The PDK used here is IHP SG13G2 with a modified .lib file: the timing, capacitance and power values were changed, while the .lef, .gds and wire RC files are unchanged. All results below are for the modified .lib, and differ from what the original PDK gives.

**src/rtl/prog_feeder_pkg.sv**
```systemverilog
// Shared definitions for the program feeder: word width, opcode constants,
// instruction layout and the feeder FSM state encoding.
package prog_feeder_pkg;

    localparam int unsigned WORD_W = 16;
    localparam int unsigned OP_W   = 3;

    localparam logic [OP_W-1:0] OP_MV   = 3'b000;
    localparam logic [OP_W-1:0] OP_MVI  = 3'b001;
    localparam logic [OP_W-1:0] OP_ADD  = 3'b010;
    localparam logic [OP_W-1:0] OP_SUB  = 3'b011;
    localparam logic [OP_W-1:0] OP_HALT = 3'b111;

    // Instruction word as seen on the processor din bus
    typedef struct packed {
        logic [OP_W-1:0]        op;
        logic [WORD_W-OP_W-1:0] arg;
    } instr_t;

    typedef enum logic [2:0] {
        S_IDLE  = 3'd0,
        S_FETCH = 3'd1,
        S_ISSUE = 3'd2,
        S_IMM   = 3'd3,
        S_WAIT  = 3'd4,
        S_HALT  = 3'd5
    } state_e;

    function automatic logic [OP_W-1:0] opcode_of(input logic [WORD_W-1:0] w);
        instr_t i;
        i = instr_t'(w);
        return i.op;
    endfunction

endpackage

```
**src/rtl/prog_feeder_mem.sv**
```systemverilog
// Program memory: DEPTH x WORD_W array, synchronous write, combinational read.
// Ports: clock, wr_en/wr_addr/wr_data (write), rd_addr -> rd_data (read).
// Contents are deliberately not reset.
module prog_mem
    import prog_feeder_pkg::*;
#(
    parameter int unsigned DEPTH = 16,
    parameter int unsigned AW    = 4
) (
    input  logic              clock,
    input  logic              wr_en,
    input  logic [AW-1:0]     wr_addr,
    input  logic [WORD_W-1:0] wr_data,
    input  logic [AW-1:0]     rd_addr,
    output logic [WORD_W-1:0] rd_data
);

    logic [WORD_W-1:0] mem_q [DEPTH];

    // Write port
    always_ff @(posedge clock) begin
        if (wr_en) begin
            mem_q[wr_addr] <= wr_data;
        end
    end

    // Read port
    assign rd_data = mem_q[rd_addr];

endmodule

```
**src/rtl/prog_feeder.sv**
```systemverilog
// Program feeder: holds a small program and feeds it one instruction at a
// time to the multicycle processor, waiting for done between instructions.
// MVI is followed by its immediate word on din in the next cycle; HALT is
// consumed locally and ends execution.
// Optional macro FEEDER_TIMEOUT_EN: adds a wait-for-done timeout that sets
// the sticky err flag and halts.
// Ports:
//   clock, resetn          clock, async active-low reset
//   start                  pulse; begin at address 0 (ignored while busy)
//   wr_en/wr_addr/wr_data  program load port, taken only while not busy
//   done                   processor done
//   din, run               word and instruction-valid strobe to processor
//   pc                     address of current or next instruction
//   busy, halted, err      status (halted and err are sticky)
module prog_feeder
    import prog_feeder_pkg::*;
#(
    parameter int unsigned DEPTH   = 16,
    parameter int unsigned AW      = 4,
    parameter int unsigned TIMEOUT = 32
) (
    input  logic              clock,
    input  logic              resetn,
    input  logic              start,
    input  logic              wr_en,
    input  logic [AW-1:0]     wr_addr,
    input  logic [WORD_W-1:0] wr_data,
    input  logic              done,
    output logic [WORD_W-1:0] din,
    output logic              run,
    output logic [AW-1:0]     pc,
    output logic              busy,
    output logic              halted,
    output logic              err
);

    // Elaboration-time parameter sanity
    if (DEPTH != (32'd1 << AW)) begin : g_bad_depth
        $error("prog_feeder: DEPTH must equal 2**AW");
    end
    if (TIMEOUT == 0) begin : g_bad_timeout
        $error("prog_feeder: TIMEOUT must be non-zero");
    end

    state_e            state_q, state_d;
    logic [AW-1:0]     pc_q, pc_d;
    logic [WORD_W-1:0] din_q, din_d;
    logic              run_q, run_d;
    logic              busy_q, busy_d;
    logic              halted_q, halted_d;
    logic              err_q, err_d;

    logic [WORD_W-1:0] rd_data;
    logic              mem_we_c;
    logic              last_c;
    logic              tmo_hit_c;

    // Loads are locked out while a program is executing
    assign mem_we_c = wr_en & ~busy_q;

    // Read address follows pc_d so the registered din can capture the word
    // (instruction or MVI immediate) that is current in the next cycle.
    prog_mem #(
        .DEPTH (DEPTH),
        .AW    (AW)
    ) u_mem (
        .clock   (clock),
        .wr_en   (mem_we_c),
        .wr_addr (wr_addr),
        .wr_data (wr_data),
        .rd_addr (pc_d),
        .rd_data (rd_data)
    );

    assign last_c = (pc_q == AW'(DEPTH - 1));

`ifdef FEEDER_TIMEOUT_EN
    localparam int unsigned TW = $clog2(TIMEOUT + 1);

    logic [TW-1:0] tmo_q, tmo_d;

    // Wait-cycle counter: cleared in ISSUE, counts each IMM/WAIT cycle
    always_comb begin
        tmo_d     = tmo_q;
        tmo_hit_c = 1'b0;
        if (state_q == S_ISSUE) begin
            tmo_d = '0;
        end else if ((state_q == S_IMM) || (state_q == S_WAIT)) begin
            tmo_d     = tmo_q + TW'(1);
            tmo_hit_c = (tmo_d == TW'(TIMEOUT));
        end
    end

    always_ff @(posedge clock or negedge resetn) begin
        if (!resetn) begin
            tmo_q <= '0;
        end else begin
            tmo_q <= tmo_d;
        end
    end
`else
    assign tmo_hit_c = 1'b0;
`endif

    // Next pc; kept apart from the main FSM block because it feeds the
    // memory read address and must not depend on rd_data.
    always_comb begin
        pc_d = pc_q;
        unique case (state_q)
            S_IDLE, S_HALT: begin
                if (start) begin
                    pc_d = '0;
                end
            end
            S_ISSUE: begin
                if (opcode_of(din_q) == OP_MVI) begin
                    pc_d = pc_q + AW'(1);
                end
            end
            S_IMM, S_WAIT: begin
                if (done) begin
                    pc_d = pc_q + AW'(1);
                end
            end
            default: pc_d = pc_q;
        endcase
    end

    // Next state and registered outputs
    always_comb begin
        state_d  = state_q;
        din_d    = '0;
        run_d    = 1'b0;
        busy_d   = busy_q;
        halted_d = halted_q;
        err_d    = err_q;

        unique case (state_q)
            S_IDLE, S_HALT: begin
                if (start) begin
                    state_d  = S_FETCH;
                    busy_d   = 1'b1;
                    halted_d = 1'b0;
                    err_d    = 1'b0;
                end
            end
            S_FETCH: begin
                if (opcode_of(rd_data) == OP_HALT) begin
                    state_d  = S_HALT;
                    busy_d   = 1'b0;
                    halted_d = 1'b1;
                end else begin
                    state_d = S_ISSUE;
                    din_d   = rd_data;
                    run_d   = 1'b1;
                end
            end
            S_ISSUE: begin
                // din_q holds the instruction being issued this cycle
                if (opcode_of(din_q) == OP_MVI) begin
                    state_d = S_IMM;
                    din_d   = rd_data;
                end else begin
                    state_d = S_WAIT;
                end
            end
            S_IMM, S_WAIT: begin
                if (done) begin
                    if (last_c) begin
                        state_d  = S_HALT;
                        busy_d   = 1'b0;
                        halted_d = 1'b1;
                    end else begin
                        state_d = S_FETCH;
                    end
                end else if (tmo_hit_c) begin
                    state_d  = S_HALT;
                    busy_d   = 1'b0;
                    halted_d = 1'b1;
                    err_d    = 1'b1;
                end else begin
                    state_d = S_WAIT;
                end
            end
            default: begin
                state_d = S_IDLE;
                busy_d  = 1'b0;
            end
        endcase
    end

    // State and output registers
    always_ff @(posedge clock or negedge resetn) begin
        if (!resetn) begin
            state_q  <= S_IDLE;
            pc_q     <= '0;
            din_q    <= '0;
            run_q    <= 1'b0;
            busy_q   <= 1'b0;
            halted_q <= 1'b0;
            err_q    <= 1'b0;
        end else begin
            state_q  <= state_d;
            pc_q     <= pc_d;
            din_q    <= din_d;
            run_q    <= run_d;
            busy_q   <= busy_d;
            halted_q <= halted_d;
            err_q    <= err_d;
        end
    end

    assign din    = din_q;
    assign run    = run_q;
    assign pc     = pc_q;
    assign busy   = busy_q;
    assign halted = halted_q;
    assign err    = err_q;

endmodule

```
**config.mk**
```make
export PLATFORM = ihp-sg13g2
export DESIGN_NAME = prog_feeder
export DESIGN_NICKNAME = d
export VERILOG_FILES = /design/src/rtl/prog_feeder_pkg.sv /design/src/rtl/prog_feeder_mem.sv /design/src/rtl/prog_feeder.sv
export SDC_FILE = /design/constraint.sdc
export NUM_CORES = 1
export LEC_CHECK = 0
export BUFFER_PORTS_ARGS = -buffer_cell sg13g2_buf_2
export CAP_MARGIN = 0
export CORE_MARGIN = 18
export CORE_UTILIZATION = 30
export DETAILED_ROUTE_END_ITERATION = 10
export GPL_TIMING_DRIVEN = 0
export LIB_FILES = /design/modified/sg13g2_stdcell_typ_1p20V_25C.lib
export PLACE_DENSITY = 0.45
export SYNTH_ARGS = -nofsm -noshare
export SYNTH_HDL_FRONTEND = slang
export SYNTH_SLANG_ARGS = --single-unit
```
**constraint.sdc**
```tcl
create_clock -name clock -period 1.9 [get_ports clock]
set_input_delay 0.095 -clock clock [delete_from_list [all_inputs] [get_ports clock]]
set_output_delay 0.095 -clock clock [all_outputs]
set_load 0.005 [all_outputs]
```
**ihp-sg13g2_excerpts/config.mk**
```make
# Some lines of ihp-sg13g2/config.mk
# A value set with ?= is a default, which the design's own settings replace.
export DONT_USE_CELLS += \
sg13g2_lgcp_1 \
sg13g2_sighold \
sg13g2_slgcp_1 \
sg13g2_dfrbp_2
export IO_PLACER_V ?= Metal2
export IO_PLACER_H ?= Metal3
export CORE_MARGIN ?= 17.5
export PLACE_DENSITY ?= 0.65
export MIN_ROUTING_LAYER    ?= Metal2
export MAX_ROUTING_LAYER    ?= Metal5
```
**ihp-sg13g2_excerpts/tech.lef**
```lef
# Some lines of ihp-sg13g2/lef/sg13g2_tech.lef
LAYER Metal2
  TYPE ROUTING ;
  DIRECTION VERTICAL ;
  PITCH 0.48 ;
  WIDTH 0.20 ;
END Metal2
LAYER Metal3
  TYPE ROUTING ;
  DIRECTION HORIZONTAL ;
  PITCH 0.42 ;
  WIDTH 0.20 ;
END Metal3
LAYER Metal4
  TYPE ROUTING ;
  DIRECTION VERTICAL ;
  PITCH 0.48 ;
  WIDTH 0.20 ;
END Metal4
LAYER Metal5
  TYPE ROUTING ;
  DIRECTION HORIZONTAL ;
  PITCH 0.42 ;
  WIDTH 0.20 ;
END Metal5
# Some lines of ihp-sg13g2/lef/sg13g2_stdcell.lef
SITE CoreSite
  CLASS CORE ;
  SIZE 0.48 BY 3.78 ;
END CoreSite
```
**ihp-sg13g2_excerpts/setRC.tcl**
```tcl
# Some lines of ihp-sg13g2/setRC.tcl
# kohm/um and pF/um, for estimates until the routed wires are extracted.
set_layer_rc -layer Metal2 -resistance 2.53519E-03 -capacitance 1.69121E-04
set_layer_rc -layer Metal3 -resistance 1.54329E-03 -capacitance 1.82832E-04
set_layer_rc -layer Metal4 -resistance 6.31424E-04 -capacitance 1.66454E-04
set_layer_rc -layer Metal5 -resistance 6.84051E-04 -capacitance 8.57431E-05
set_wire_rc -signal -resistance 2.07259E-03 -capacitance 1.73072E-04
set_wire_rc -clock -resistance 2.48603E-03 -capacitance 1.44812E-04
```
**ihp-sg13g2_excerpts/modified/cells.lib**
```liberty
/* modified .lib: these are not the original PDK's values */
/* Excerpt of the modified library that the flow read. It holds, for a selection of cell families,
   the type with the most instances after synthesis (run 1). It also covers part of the worst setup
   path after layout (run 1). Delay tables are given for some arcs of that path, cut to the rows and
   columns near its slews and loads. Where several tables fit an arc's edges, the slowest sets its
   delay; tables that set no delay on this path are left out. The other tables are samples, cut to
   their first index points. Other cells, attributes and tables are omitted. */
/* /design/modified/sg13g2_stdcell_typ_1p20V_25C.lib (modified) */
library (sg13g2_stdcell_typ_1p20V_25C) {
  delay_model : table_lookup;
  capacitive_load_unit (1,pf);
  leakage_power_unit : "1pW";
  time_unit : "1ns";
  voltage_unit : "1V";
  input_threshold_pct_fall : 50;
  input_threshold_pct_rise : 50;
  nom_voltage : 1.2;
  output_threshold_pct_fall : 50;
  output_threshold_pct_rise : 50;
  slew_lower_threshold_pct_fall : 20;
  slew_lower_threshold_pct_rise : 20;
  slew_upper_threshold_pct_fall : 80;
  slew_upper_threshold_pct_rise : 80;
  power_lut_template (POWER_7x7ds1) {
    variable_1 : input_transition_time;
    variable_2 : total_output_net_capacitance;
  }
  lu_table_template (TIMING_DELAY_7x7ds1) {
    variable_1 : input_net_transition;
    variable_2 : total_output_net_capacitance;
  }
  power_lut_template (passive_POWER_7x1ds1) {
    variable_1 : input_transition_time;
  }
  cell (sg13g2_a21o_1) {
    area : 12.7008;
    pin (X) {
      direction : "output";
      function : "((A1*A2)+B1)";
      max_capacitance : 0.3;
      timing () {
        related_pin : "A1";
        timing_sense : positive_unate;
        timing_type : combinational;
        when : "!B1";
        cell_fall (TIMING_DELAY_7x7ds1) {
          index_1 ("0.0186, 0.0966");
          index_2 ("0.001, 0.0234");
          values ( \
            "0.0708641, 0.119866", \
            "0.0938738, 0.143397" \
          );
        }
      }
    }
    pin (A1) {
      direction : "input";
      capacitance : 0.00274476;
    }
    pin (A2) {
      direction : "input";
      capacitance : 0.00283541;
    }
    pin (B1) {
      direction : "input";
      capacitance : 0.00265795;
    }
  }
  cell (sg13g2_a21oi_1) {
    area : 9.072;
    cell_leakage_power : 92.7264;
    pin (Y) {
      direction : "output";
      function : "!((A1*A2)+B1)";
      max_capacitance : 0.3;
    }
    pin (A1) {
      direction : "input";
      capacitance : 0.00304406;
    }
    pin (A2) {
      direction : "input";
      capacitance : 0.00307998;
    }
    pin (B1) {
      direction : "input";
      capacitance : 0.00290707;
    }
  }
  cell (sg13g2_and2_1) {
    area : 9.072;
    cell_leakage_power : 235.313;
    pin (X) {
      direction : "output";
      function : "(A*B)";
      max_capacitance : 0.3;
    }
    pin (A) {
      direction : "input";
      capacitance : 0.00231373;
    }
    pin (B) {
      direction : "input";
      capacitance : 0.00230787;
    }
  }
  cell (sg13g2_and2_2) {
    area : 10.8864;
    pin (X) {
      direction : "output";
      function : "(A*B)";
      max_capacitance : 0.6;
      timing () {
        related_pin : "A";
        timing_sense : positive_unate;
        timing_type : combinational;
        cell_rise (TIMING_DELAY_7x7ds1) {
          index_1 ("0.0186, 0.0966");
          index_2 ("0.001, 0.0468");
          values ( \
            "0.0623813, 0.121529", \
            "0.0900159, 0.149804" \
          );
        }
      }
    }
    pin (A) {
      direction : "input";
      capacitance : 0.00231016;
    }
    pin (B) {
      direction : "input";
      capacitance : 0.00232343;
    }
  }
  cell (sg13g2_buf_1) {
    area : 7.2576;
    cell_leakage_power : 183.126;
    pin (X) {
      direction : "output";
      function : "A";
      max_capacitance : 0.3;
      internal_power () {
        related_pin : "A";
        rise_power (POWER_7x7ds1) {
          index_1 ("0.0186, 0.0966");
          index_2 ("0.001, 0.0234, 0.039");
          values ( \
            "0.0103431, 0.0110852, 0.0110661", \
            "0.00985192, 0.0104602, 0.0105992" \
          );
        }
      }
    }
    pin (A) {
      direction : "input";
      capacitance : 0.00215022;
    }
  }
  cell (sg13g2_buf_16) {
    area : 45.36;
    pin (X) {
      direction : "output";
      function : "A";
      max_capacitance : 4.8;
      timing () {
        related_pin : "A";
        timing_sense : positive_unate;
        timing_type : combinational;
        cell_rise (TIMING_DELAY_7x7ds1) {
          index_1 ("0.0186, 0.0966");
          index_2 ("0.001, 0.3744");
          values ( \
            "0.0475742, 0.110451", \
            "0.0795685, 0.14346" \
          );
        }
      }
    }
    pin (A) {
      direction : "input";
      capacitance : 0.0161974;
    }
  }
  cell (sg13g2_dfrbpq_1) {
    area : 48.9888;
    cell_leakage_power : 791.3;
    pin (Q) {
      direction : "output";
      function : "IQ";
      max_capacitance : 0.3;
    }
    pin (CLK) {
      direction : "input";
      capacitance : 0.00235423;
      internal_power () {
        rise_power (passive_POWER_7x1ds1) {
          index_1 ("0.0186, 0.0966, 0.174");
          values ( \
            "0.0145818, 0.0140719, 0.0141067" \
          );
        }
      }
    }
    pin (D) {
      direction : "input";
      capacitance : 0.00120668;
    }
    pin (RESET_B) {
      direction : "input";
      capacitance : 0.00432366;
    }
    ff (IQ,IQN) {
      clear : "RESET_B'";
      clocked_on : "CLK";
      next_state : "D";
    }
  }
  cell (sg13g2_dfrbpq_2) {
    area : 50.8032;
    pin (Q) {
      direction : "output";
      function : "IQ";
      max_capacitance : 0.6;
      timing () {
        related_pin : "CLK";
        timing_sense : non_unate;
        timing_type : rising_edge;
        cell_rise (TIMING_DELAY_7x7ds1) {
          index_1 ("0.0186, 0.0966");
          index_2 ("0.001, 0.0468");
          values ( \
            "0.159105, 0.227283", \
            "0.194777, 0.262946" \
          );
        }
      }
    }
    pin (CLK) {
      direction : "input";
      capacitance : 0.0023622;
    }
    pin (D) {
      direction : "input";
      capacitance : 0.00120979;
    }
    pin (RESET_B) {
      direction : "input";
      capacitance : 0.00436111;
    }
    ff (IQ,IQN) {
      clear : "RESET_B'";
      clocked_on : "CLK";
      next_state : "D";
    }
  }
  cell (sg13g2_inv_1) {
    area : 5.4432;
    cell_leakage_power : 50.4026;
    pin (Y) {
      direction : "output";
      function : "!(A)";
      max_capacitance : 0.3;
      timing () {
        related_pin : "A";
        timing_sense : negative_unate;
        timing_type : combinational;
        cell_rise (TIMING_DELAY_7x7ds1) {
          index_1 ("0.0186, 0.0966, 0.174");
          index_2 ("0.001, 0.0234");
          values ( \
            "0.0108993, 0.0449954", \
            "0.0211117, 0.0675109", \
            "0.0262134, 0.0853459" \
          );
        }
      }
    }
    pin (A) {
      direction : "input";
      capacitance : 0.00235131;
    }
  }
  cell (sg13g2_mux2_1) {
    area : 18.144;
    cell_leakage_power : 369.509;
    pin (X) {
      direction : "output";
      function : "(!S*A0)+(S*A1)";
      max_capacitance : 0.3;
      internal_power () {
        related_pin : "S";
        rise_power (POWER_7x7ds1) {
          index_1 ("0.0186, 0.0966");
          index_2 ("0.001, 0.0234");
          values ( \
            "0.0108921, 0.0113488", \
            "0.0107825, 0.0112161" \
          );
        }
      }
    }
    pin (A0) {
      direction : "input";
      capacitance : 0.00308641;
    }
    pin (A1) {
      direction : "input";
      capacitance : 0.00320192;
    }
    pin (S) {
      direction : "input";
      capacitance : 0.00560584;
    }
  }
  cell (sg13g2_mux4_1) {
    area : 38.1024;
    pin (X) {
      direction : "output";
      function : "(A0*(!S0*!S1))+(A1*(S0*!S1))+(A2*(!S0*S1))+(A3*(S0*S1))";
      max_capacitance : 0.3;
      timing () {
        related_pin : "A3";
        timing_sense : positive_unate;
        timing_type : combinational;
        cell_fall (TIMING_DELAY_7x7ds1) {
          index_1 ("0.0186, 0.0966");
          index_2 ("0.001, 0.0234");
          values ( \
            "0.132167, 0.194495", \
            "0.155716, 0.217935" \
          );
        }
      }
    }
    pin (A0) {
      direction : "input";
      capacitance : 0.00308846;
    }
    pin (A1) {
      direction : "input";
      capacitance : 0.00306331;
    }
    pin (A2) {
      direction : "input";
      capacitance : 0.00308697;
    }
    pin (A3) {
      direction : "input";
      capacitance : 0.00315552;
    }
    pin (S0) {
      direction : "input";
      capacitance : 0.00915615;
    }
    pin (S1) {
      direction : "input";
      capacitance : 0.00557004;
    }
  }
  cell (sg13g2_nand2_1) {
    area : 7.2576;
    cell_leakage_power : 74.746;
    pin (Y) {
      direction : "output";
      function : "!(A*B)";
      max_capacitance : 0.3;
    }
    pin (A) {
      direction : "input";
      capacitance : 0.00242418;
    }
    pin (B) {
      direction : "input";
      capacitance : 0.00250162;
    }
  }
  cell (sg13g2_nand3_1) {
    area : 9.072;
    pin (Y) {
      direction : "output";
      function : "!(A*B*C)";
      max_capacitance : 0.3;
      timing () {
        related_pin : "B";
        timing_sense : negative_unate;
        timing_type : combinational;
        cell_fall (TIMING_DELAY_7x7ds1) {
          index_1 ("0.0186, 0.0966");
          index_2 ("0.001, 0.0234, 0.039");
          values ( \
            "0.0351878, 0.124504, 0.185885", \
            "0.0523386, 0.147223, 0.208913" \
          );
        }
      }
    }
    pin (A) {
      direction : "input";
      capacitance : 0.00241901;
    }
    pin (B) {
      direction : "input";
      capacitance : 0.00252797;
    }
    pin (C) {
      direction : "input";
      capacitance : 0.0025025;
    }
  }
  cell (sg13g2_nor2b_1) {
    area : 9.072;
    cell_leakage_power : 110.719;
    pin (Y) {
      direction : "output";
      function : "!(A+!B_N)";
      max_capacitance : 0.3;
      timing () {
        related_pin : "A";
        timing_sense : negative_unate;
        timing_type : combinational;
        cell_rise (TIMING_DELAY_7x7ds1) {
          index_1 ("0.0186, 0.0966");
          index_2 ("0.001, 0.0234, 0.039");
          values ( \
            "0.0190739, 0.0907675, 0.139458", \
            "0.0314572, 0.109814, 0.158567" \
          );
        }
      }
    }
    pin (A) {
      direction : "input";
      capacitance : 0.00251419;
    }
    pin (B_N) {
      direction : "input";
      capacitance : 0.0019487;
    }
  }
  cell (sg13g2_o21ai_1) {
    area : 9.072;
    cell_leakage_power : 102.578;
    pin (Y) {
      direction : "output";
      function : "!((A1+A2)*B1)";
      max_capacitance : 0.3;
      timing () {
        related_pin : "A1";
        timing_sense : negative_unate;
        timing_type : combinational;
        cell_rise (TIMING_DELAY_7x7ds1) {
          index_1 ("0.0186, 0.0966");
          index_2 ("0.001, 0.0234");
          values ( \
            "0.0634994, 0.212446", \
            "0.0905809, 0.24323" \
          );
        }
      }
    }
    pin (A1) {
      direction : "input";
      capacitance : 0.00306811;
    }
    pin (A2) {
      direction : "input";
      capacitance : 0.00303995;
    }
    pin (B1) {
      direction : "input";
      capacitance : 0.00292076;
    }
  }
  cell (sg13g2_or3_1) {
    area : 12.7008;
    cell_leakage_power : 121.923;
    pin (X) {
      direction : "output";
      function : "(A+B+C)";
      max_capacitance : 0.3;
      timing () {
        related_pin : "A";
        timing_sense : positive_unate;
        timing_type : combinational;
        cell_rise (TIMING_DELAY_7x7ds1) {
          index_1 ("0.0186, 0.0966");
          index_2 ("0.001, 0.0234, 0.039");
          values ( \
            "0.0535818, 0.109724, 0.146003", \
            "0.0875169, 0.143986, 0.180232" \
          );
        }
      }
    }
    pin (A) {
      direction : "input";
      capacitance : 0.00223104;
    }
    pin (B) {
      direction : "input";
      capacitance : 0.00217376;
    }
    pin (C) {
      direction : "input";
      capacitance : 0.00206665;
    }
  }
  cell (sg13g2_tiehi) {
    area : 7.2576;
    cell_leakage_power : 51.6788;
    pin (L_HI) {
      direction : "output";
      function : "1";
    }
  }
}
```
The following results are with the modified .lib, not the original.
Cells and area after synthesis (run 1), for the excerpt's cell types
Instances and area: dfrbpq_1 (number 282, area 13814.8 um^2); mux2_1 (number 239, area 4336.4 um^2); buf_1 (number 77, area 558.8 um^2); mux4_1 (number 65, area 2476.7 um^2); o21ai_1 (number 54, area 489.9 um^2); nand2_1 (number 53, area 384.7 um^2); inv_1 (number 42, area 228.6 um^2); nor2b_1 (number 26, area 235.9 um^2); a21oi_1 (number 22, area 199.6 um^2); and2_1 (number 18, area 163.3 um^2); nand3_1 (number 14, area 127.0 um^2); a21o_1 (number 4, area 50.8 um^2); buf_16 (number 1, area 45.4 um^2); or3_1 (number 1, area 12.7 um^2); and2_2 (number 1, area 10.9 um^2); tiehi (number 1, area 7.3 um^2); types not in the excerpt (14) (number 90, area 1021.2 um^2); total (number 990, area 24163.9 um^2).

Worst setup path after layout (run 1), arc by arc
Loads are pin plus wire capacitance. Wire resistance can move a delay away from a plain table lookup.

Kind: reg2reg. Clock arrival at the launching flip-flop: 0.2171 ns.

Arcs: dfrbpq_2 (timing arc CLK->Q, edge in and out rise->rise, wire delay to the input 0.0000 ns, input slew 0.0188 ns, fanout 5, output load 0.0202 pF, arc delay 0.1876 ns, output arrival 0.4047 ns); buf_4 (timing arc A->X, edge in and out rise->rise, wire delay to the input 0.0003 ns, input slew 0.0506 ns, fanout 3, output load 0.0162 pF, arc delay 0.0854 ns, output arrival 0.4903 ns); buf_4 (timing arc A->X, edge in and out rise->rise, wire delay to the input 0.0001 ns, input slew 0.0289 ns, fanout 8, output load 0.0394 pF, arc delay 0.0914 ns, output arrival 0.5819 ns); a22oi_1 (timing arc A1->Y, edge in and out rise->fall, wire delay to the input 0.0004 ns, input slew 0.0461 ns, fanout 2, output load 0.0084 pF, arc delay 0.0678 ns, output arrival 0.6501 ns); buf_2 (timing arc A->X, edge in and out fall->fall, wire delay to the input 0.0000 ns, input slew 0.0639 ns, fanout 2, output load 0.0098 pF, arc delay 0.0799 ns, output arrival 0.7301 ns); a21o_1 (timing arc A1->X, edge in and out fall->fall, wire delay to the input 0.0002 ns, input slew 0.0246 ns, fanout 3, output load 0.0119 pF, arc delay 0.0964 ns, output arrival 0.8267 ns); nand3_1 (timing arc A->Y, edge in and out fall->rise, wire delay to the input 0.0001 ns, input slew 0.0406 ns, fanout 3, output load 0.0112 pF, arc delay 0.0420 ns, output arrival 0.8688 ns); and2_2 (timing arc A->X, edge in and out rise->rise, wire delay to the input 0.0002 ns, input slew 0.0456 ns, fanout 1, output load 0.0199 pF, arc delay 0.0962 ns, output arrival 0.9652 ns); buf_16 (timing arc A->X, edge in and out rise->rise, wire delay to the input 0.0004 ns, input slew 0.0432 ns, fanout 2, output load 0.0264 pF, arc delay 0.0619 ns, output arrival 1.0274 ns); buf_2 (timing arc A->X, edge in and out rise->rise, wire delay to the input 0.0002 ns, input slew 0.0183 ns, fanout 2, output load 0.0257 pF, arc delay 0.0796 ns, output arrival 1.1072 ns); mux4_1 (timing arc S0->X, edge in and out rise->fall, wire delay to the input 0.0003 ns, input slew 0.0524 ns, fanout 1, output load 0.0068 pF, arc delay 0.1794 ns, output arrival 1.2870 ns); mux4_1 (timing arc A3->X, edge in and out fall->fall, wire delay to the input 0.0001 ns, input slew 0.0373 ns, fanout 3, output load 0.0216 pF, arc delay 0.1946 ns, output arrival 1.4816 ns); o21ai_1 (timing arc A1->Y, edge in and out fall->rise, wire delay to the input 0.0006 ns, input slew 0.0770 ns, fanout 1, output load 0.0035 pF, arc delay 0.1004 ns, output arrival 1.5826 ns); nand3_1 (timing arc B->Y, edge in and out rise->fall, wire delay to the input 0.0000 ns, input slew 0.0735 ns, fanout 1, output load 0.0086 pF, arc delay 0.0790 ns, output arrival 1.6616 ns); buf_8 (timing arc A->X, edge in and out fall->fall, wire delay to the input 0.0000 ns, input slew 0.0630 ns, fanout 5, output load 0.0477 pF, arc delay 0.0849 ns, output arrival 1.7466 ns); buf_4 (timing arc A->X, edge in and out fall->fall, wire delay to the input 0.0009 ns, input slew 0.0285 ns, fanout 5, output load 0.0401 pF, arc delay 0.0796 ns, output arrival 1.8271 ns); and2_1 (timing arc A->X, edge in and out fall->fall, wire delay to the input 0.0014 ns, input slew 0.0376 ns, fanout 1, output load 0.0096 pF, arc delay 0.0653 ns, output arrival 1.8939 ns).

Data arrival time: 1.8941 ns. Data required time: 2.0082 ns. Path slack: 0.1141 ns.

The following results are with the modified .lib, not the original.
==> results_dict.tcl, run 1 <==
set metrics [dict create \
    synthTopCellsByArea "dfrbpq_1, mux2_1, mux4_1" \
    slowest_stage "dfrbpq_2" \
    layout-drive-gt1-share_pct 10.6 \
    root_buffer "buf_16" \
    synth.most_common_cell "dfrbpq_1" \
    holdWs_ps 64.9 \
    drtPass1Iterations 4 \
    nWellTaps 0 \
    status "finished clean" \
    synth-xor-area-share_pct 0 \
    postRouteAntennaNets 0 \
    coreArea_um2 79200 \
    cp_top_family "buffers and inverters" \
    cts_tree "built" \
    cp_max_fo 8 \
    start_util_pct 30.5 \
    synth-seq-cells 282 \
    grtUsageTotal_pct 7.10 \
    min_path_cells 3 \
    place_congestion 0.454 \
    nets 1473 \
    max_freq_mhz 560 \
    clk_path_buf_depth 3 \
    cts_buffers 45 \
    post-route-period-util_pct 94.0 \
    syn_inst 990 \
    cp_num_cells 16 \
    path_class "flip-flop to flip-flop" \
    clock-sinks 282 \
    synthTopCellsByCount "dfrbpq_1, mux2_1, buf_1, mux4_1, o21ai_1" \
    timing.final.crit_period_ps 1790 \
    yosys.area_share.simple_pct 5.63 \
    cp.required_ps 2010 \
    die-area_um2 102000 \
    yosys_warnings 1 \
    r2r_cells 16 \
    power.total_mw 32.4 \
    wl_metal3_um 27400 \
    overflow 0 \
    vdd.ir_drop.worst_mv 23.6 \
    final_area_um2 30000 \
    relSlewSlack_pct 87.2 \
    drc 0 \
    drv_fanout 0 \
    worst_slew_pin_slew_ps 322 \
    wl_metal4_um 855 \
    viasPerCell 5.91 \
    fill_cells 4777 \
    hold_buffers 0 \
    synth_ff_type "dfrbpq_1" \
    arrival_ps 1890 \
    drtIter0Drc 338 \
    dpl.hpwl_um 42200 \
    yosysTopAreaCellShare_pct 57.2 \
    antenna_found_initial 0 \
    critPathLaunchType "flip-flop" \
    placed_area_um2 26800 \
    layout.area.seq_um2 13800 \
    path_cells "buf_4, buf_4, a22oi_1, buf_2, a21o_1, nand3_1, and2_2, buf_16, buf_2, mux4_1, mux4_1, o21ai_1, nand3_1, buf_8, buf_4, and2_1" \
    area_growth_pct 24.0 \
    slew_violations 0 \
    diodes 0 \
    clk_pin_slew_ps 20 \
    synth_comb_area_leader "multiplexers" \
    wl_per_cell_um 37.7 \
    post-route-util_pct 37.8 \
    place_ws_ps -1130 \
    wl_metal2_um 26500 \
    p_leak_nw 3170 \
    layout_setup_ws_ps 114 \
    hold_violations 0 \
    timing.critical_path.buf_inv 7 \
    die_w_um 320 \
    grt_first_pass_wirelength_um 79000 \
    multi_input_area_um2 9150 \
    max-cap-violations 0 \
    io_pins 49 \
    vias 8574 \
    cp_common_cell "buf_4" \
    grt_pass1_vias 9389 \
    htreeDepth 3 \
    fp-row-count 74 \
    max_stage_delay_ps 190 \
    netlist_area_um2 24200 \
    power_density_nw_per_um2 1080 \
    synth-compound-area-share_pct 3.74 \
    synthMuxAreaShare_pct 28.2 \
    yosysSeqAreaShare_pct 57.2 \
    clkLatencyLatePin_ps 220 \
    port_buffers 28 \
    hp-class "input pin to flip-flop" \
    cp-end-kind "flip-flop" \
    yosys.area.top_type "dfrbpq_1" \
    highest_layer "Metal4" \
    setup_viol 0 \
    routed_wl_um 54700 \
    synthDistinctLibCells 30 \
    fin_skew_ps 5.90 \
    post_synth.cell_area_avg_um2 24.4 \
    grt_max_degree 9 \
    die_y_um 320 \
]
power breakdown:
| group | switching (mW) | total (mW) | internal [mW] |
|---|---|---|---|
| clock | 1.75 | 8.68 | 6.93 |
| combinational | 2.72 | 7.74 | 5.02 |
| sequential | 0.814 | 16.0 | 15.2 |
| total | 5.28 | 32.4 | 27.1 |
sequential cells by signal, summed over array words and instances (netlist names):
register     flops
run              1
halted           1
state_q          3
u_mem.mem_q    256
din             16
pc               4
busy             1
path summary, 6_finish.rpt:
check	startpoint	end	slack (ps)
max	state_q[0]	din[0]	110
min	wr_data[14]	u_mem.mem_q[4][14]	60
max reg2reg	state_q[0]	din[0]	110
min reg2reg	u_mem.mem_q[11][15]	u_mem.mem_q[11][15]	260
max in group asynchronous	resetn	busy	1100
min in group asynchronous	resetn	din[6]	310
logic make-up (layout without fill, tap and decap cells):
logic type,count (synthesis),count (layout)
other,2,257
AO/OA/AOI/OAI,93,93
AND/OR/NAND/NOR,160,160
multiplexers,304,304
buffers and inverters,149,355
flip-flops,282,282
metrics by stage:
step	cells	setup TNS (ps)
floorplan	1245	0
global placement	1273	-80.3
detailed placement	1350	-18230
CTS	1454	0
global route	1451	-6.64
finish	1451	0
final cells by class:
class	count	share of cell area, %
tie cells	257	6.22
inverters	42	0.763
multi-input cells	557	30.5
repair buffers	163	5.45
plain buffers	100	3.36
clock buffers	50	7.57
flip-flops and latches	282	46.1
placed cells by master (no fill, tap or decap), types with 8 or more instances in the layout:
cell type,instances
and2_1,18
a21oi_2,10
tiehi,256
o21ai_1,54
buf_1,180
mux4_1,65
buf_8,22
a21oi_1,12
inv_1,42
nand2_1,53
nor2b_1,21
buf_2,47
dfrbpq_1,279
buf_16,56
nor2_1,24
mux2_1,239
nand3_1,14
buf_4,8
worst min-delay path, stage by stage:
cell,delay [ps]
buf_1,90
nand2_1,30
o21ai_1,30
timing repair:
action                     CTS  global route
pin swaps                    8            20
setup endpoints to repair   24            20
setup buffers               55            16
resized for setup           68            30
layer usage:
layer | track usage [%] | vias up
Metal1 | - | 4465
Metal2 | 15.7 | 3983
Metal3 | 12.8 | 126
Metal4 | 0.0667 | 0
Metal5 | 0 | -
No activity file was read; power rests on OpenSTA's default activity.
==> inputs of run 2 (changes only) <==
Settings changed: PLACE_DENSITY 0.45 to 0.46.
Clock period 1.9 ns to 1.5 ns, I/O delays scaled along.
The following results are with the modified .lib, not the original.
==> results_dict.tcl, run 2 (synthesis results as in run 1) <==
set metrics [dict create \
    regToRegSetupSlack_ps -310 \
    htreeDepth 3 \
    port_buffers 28 \
    cts_buffers 45 \
    place_congestion 0.458 \
    r2r_cells 18 \
    drtIter0Drc 311 \
    post-route-util_pct 38.8 \
    largest-register "u_mem.mem_q" \
    final_area_um2 30700 \
    grtUsageTotal_pct 7.42 \
    crit_path_end "din[7]" \
    grt_max_degree 9 \
    grt_setup_unrepaired "yes" \
    seqPwrFrac_pct 48.0 \
    layout_commonest_cell "dfrbpq_1" \
    root_buffer "buf_16" \
    max_freq_mhz 554 \
    drc 0 \
    critPathLaunchType "flip-flop" \
    viasPerCell 5.87 \
    power.share.switching_pct 16.0 \
    slowest_stage "mux4_1" \
    cp-startpoint "state_q[1]" \
    clkLatencyLatePin_ps 220 \
    fin_skew_ps 3.09 \
    max-cap-violations 0 \
    power.total_mw 42.2 \
    max_stage_delay_ps 190 \
    multi_input_area_um2 9130 \
    slew_violations 0 \
    nets 1484 \
    post-route-period-util_pct 120 \
    clk_pin_slew_ps 20 \
    io_pins 49 \
    die-area_um2 102000 \
    wl_per_cell_um 39.6 \
    fp-row-count 74 \
    die_w_um 320 \
    path_cells "buf_8, nor2b_2, nand4_1, buf_4, buf_8, a21o_1, nand3_1, buf_8, and2_2, buf_16, mux4_1, mux4_1, o21ai_1, nand3_1, buf_8, buf_16, buf_16, and2_1" \
    nWellTaps 0 \
    status "finished, violations left" \
    cts_tree "built" \
    clock-sinks 282 \
    cp_common_cell "buf_8" \
    overflow 0 \
    arrival_ps 1920 \
    mostFrequentLayoutCells "dfrbpq_1, tiehi, mux2_1" \
    largest_register_ffs 256 \
    layout-drive-gt1-share_pct 14.0 \
    r2r_end "din[7]" \
    routed_wl_um 57900 \
    coreArea_um2 79200 \
    intPower_mw 35.5 \
    worst_slew_pin_slew_ps 283 \
    path_class "flip-flop to flip-flop" \
    cp_max_fo 8 \
    hold_violations 0 \
    dpl.hpwl_um 42300 \
    layout_setup_ws_ps -306 \
    diodes 0 \
    pwr-share-clk_pct 26.1 \
    timing.final.crit_period_ps 1810 \
    area_growth_pct 27.2 \
    r2r_start "state_q[1]" \
    vias 8581 \
    fin_cells 1462 \
    clk_path_buf_depth 3 \
    cp.required_ps 1610 \
    hp-class "input pin to flip-flop" \
    relSlewSlack_pct 88.7 \
    cp-end-kind "flip-flop" \
    drv_fanout 0 \
    power_density_nw_per_um2 1370 \
    grt_first_pass_wirelength_um 81600 \
    fill_cells 4715 \
    postRouteAntennaNets 0 \
    grt_pass1_vias 9374 \
    die_y_um 320 \
    antenna_found_initial 0 \
    comb_power_share_pct 25.9 \
    p_leak_nw 3160 \
    setup_viol 22 \
    placed_area_um2 26800 \
    power.switching_mw 6.77 \
    drtPass1Iterations 4 \
    layout.area.seq_um2 13800 \
    violations "negative setup slack" \
    vdd.ir_drop.worst_mv 17.1 \
    start_util_pct 30.5 \
    dp_cells 1349 \
]
-- run 2: layout make-up --
cell class | instances | share of cell area (%)
tie | 257 | 6.07
inverter | 42 | 0.744
multi-input combinational | 557 | 29.7
timing repair buffer | 173 | 7.22
clock buffer | 50 | 7.38
sequential | 282 | 45.0
buffer | 101 | 3.91
-- run 2: how the worst min path moves through the flow --
stage / start / depth (start not counted) / slack (ps) / to
floorplan: resetn / 0 / 170 / busy
global placement: u_mem.mem_q[11][15] / 2 / 250 / u_mem.mem_q[11][15]
detailed placement: resetn / 1 / 230 / din[7]
CTS: wr_data[15] / 3 / 10 / u_mem.mem_q[4][15]
global route: wr_data[14] / 3 / 10 / u_mem.mem_q[1][14]
finish: wr_data[15] / 3 / 60 / u_mem.mem_q[1][15]
-- run 2: power by group through the flow --
| stage | Combinational, mW | Sequential, mW | Clock [mW] |
|---|---|---|---|
| after global placement | 8.11 | 20.3 | 0 |
| after floorplan | 6.41 | 20.0 | 0 |
| after global routing | 11.7 | 20.5 | 11.4 |
| final | 10.9 | 20.3 | 11.0 |
| after detailed placement | 8.48 | 20.4 | 0 |
| after CTS | 10.7 | 20.3 | 11.1 |
-- run 2: worst max-delay path: cells and delay by family (launching register included) --
family,cells,cell delay [ps]
buffers and inverters,8,550
and+or+nand+nor,6,400
muxes,2,380
AOI/OAI and AO/OA,2,190
DFF,1,170
-- run 2: per-stage QoR --
step,hold slack [ps],worst slack (ps),TNS (ps)
floorplan,167,-52.1,-455
global placement,250,-522,-10980
detailed placement,228,-1560,-50880
CTS,13.7,-267,-4970
global route,14.7,-420,-8120
finish,55.2,-306,-5960
-- run 2: what timing repair did --
item                       CTS  global route
setup buffers               63            12
pin swaps                   19            14
hold endpoints to repair     1             0
gates resized for setup    154            27
hold buffers                 1             0
setup endpoints to repair  129           120
gates cloned                 0             0
-- run 2: layer usage --
metal	share of wire [%]	wire, um	track usage, %
Metal3	49	28100	13.0
Metal4	1.8	1020	0.00833
Metal2	50	28700	17.0
Metal5	0.019	11	0
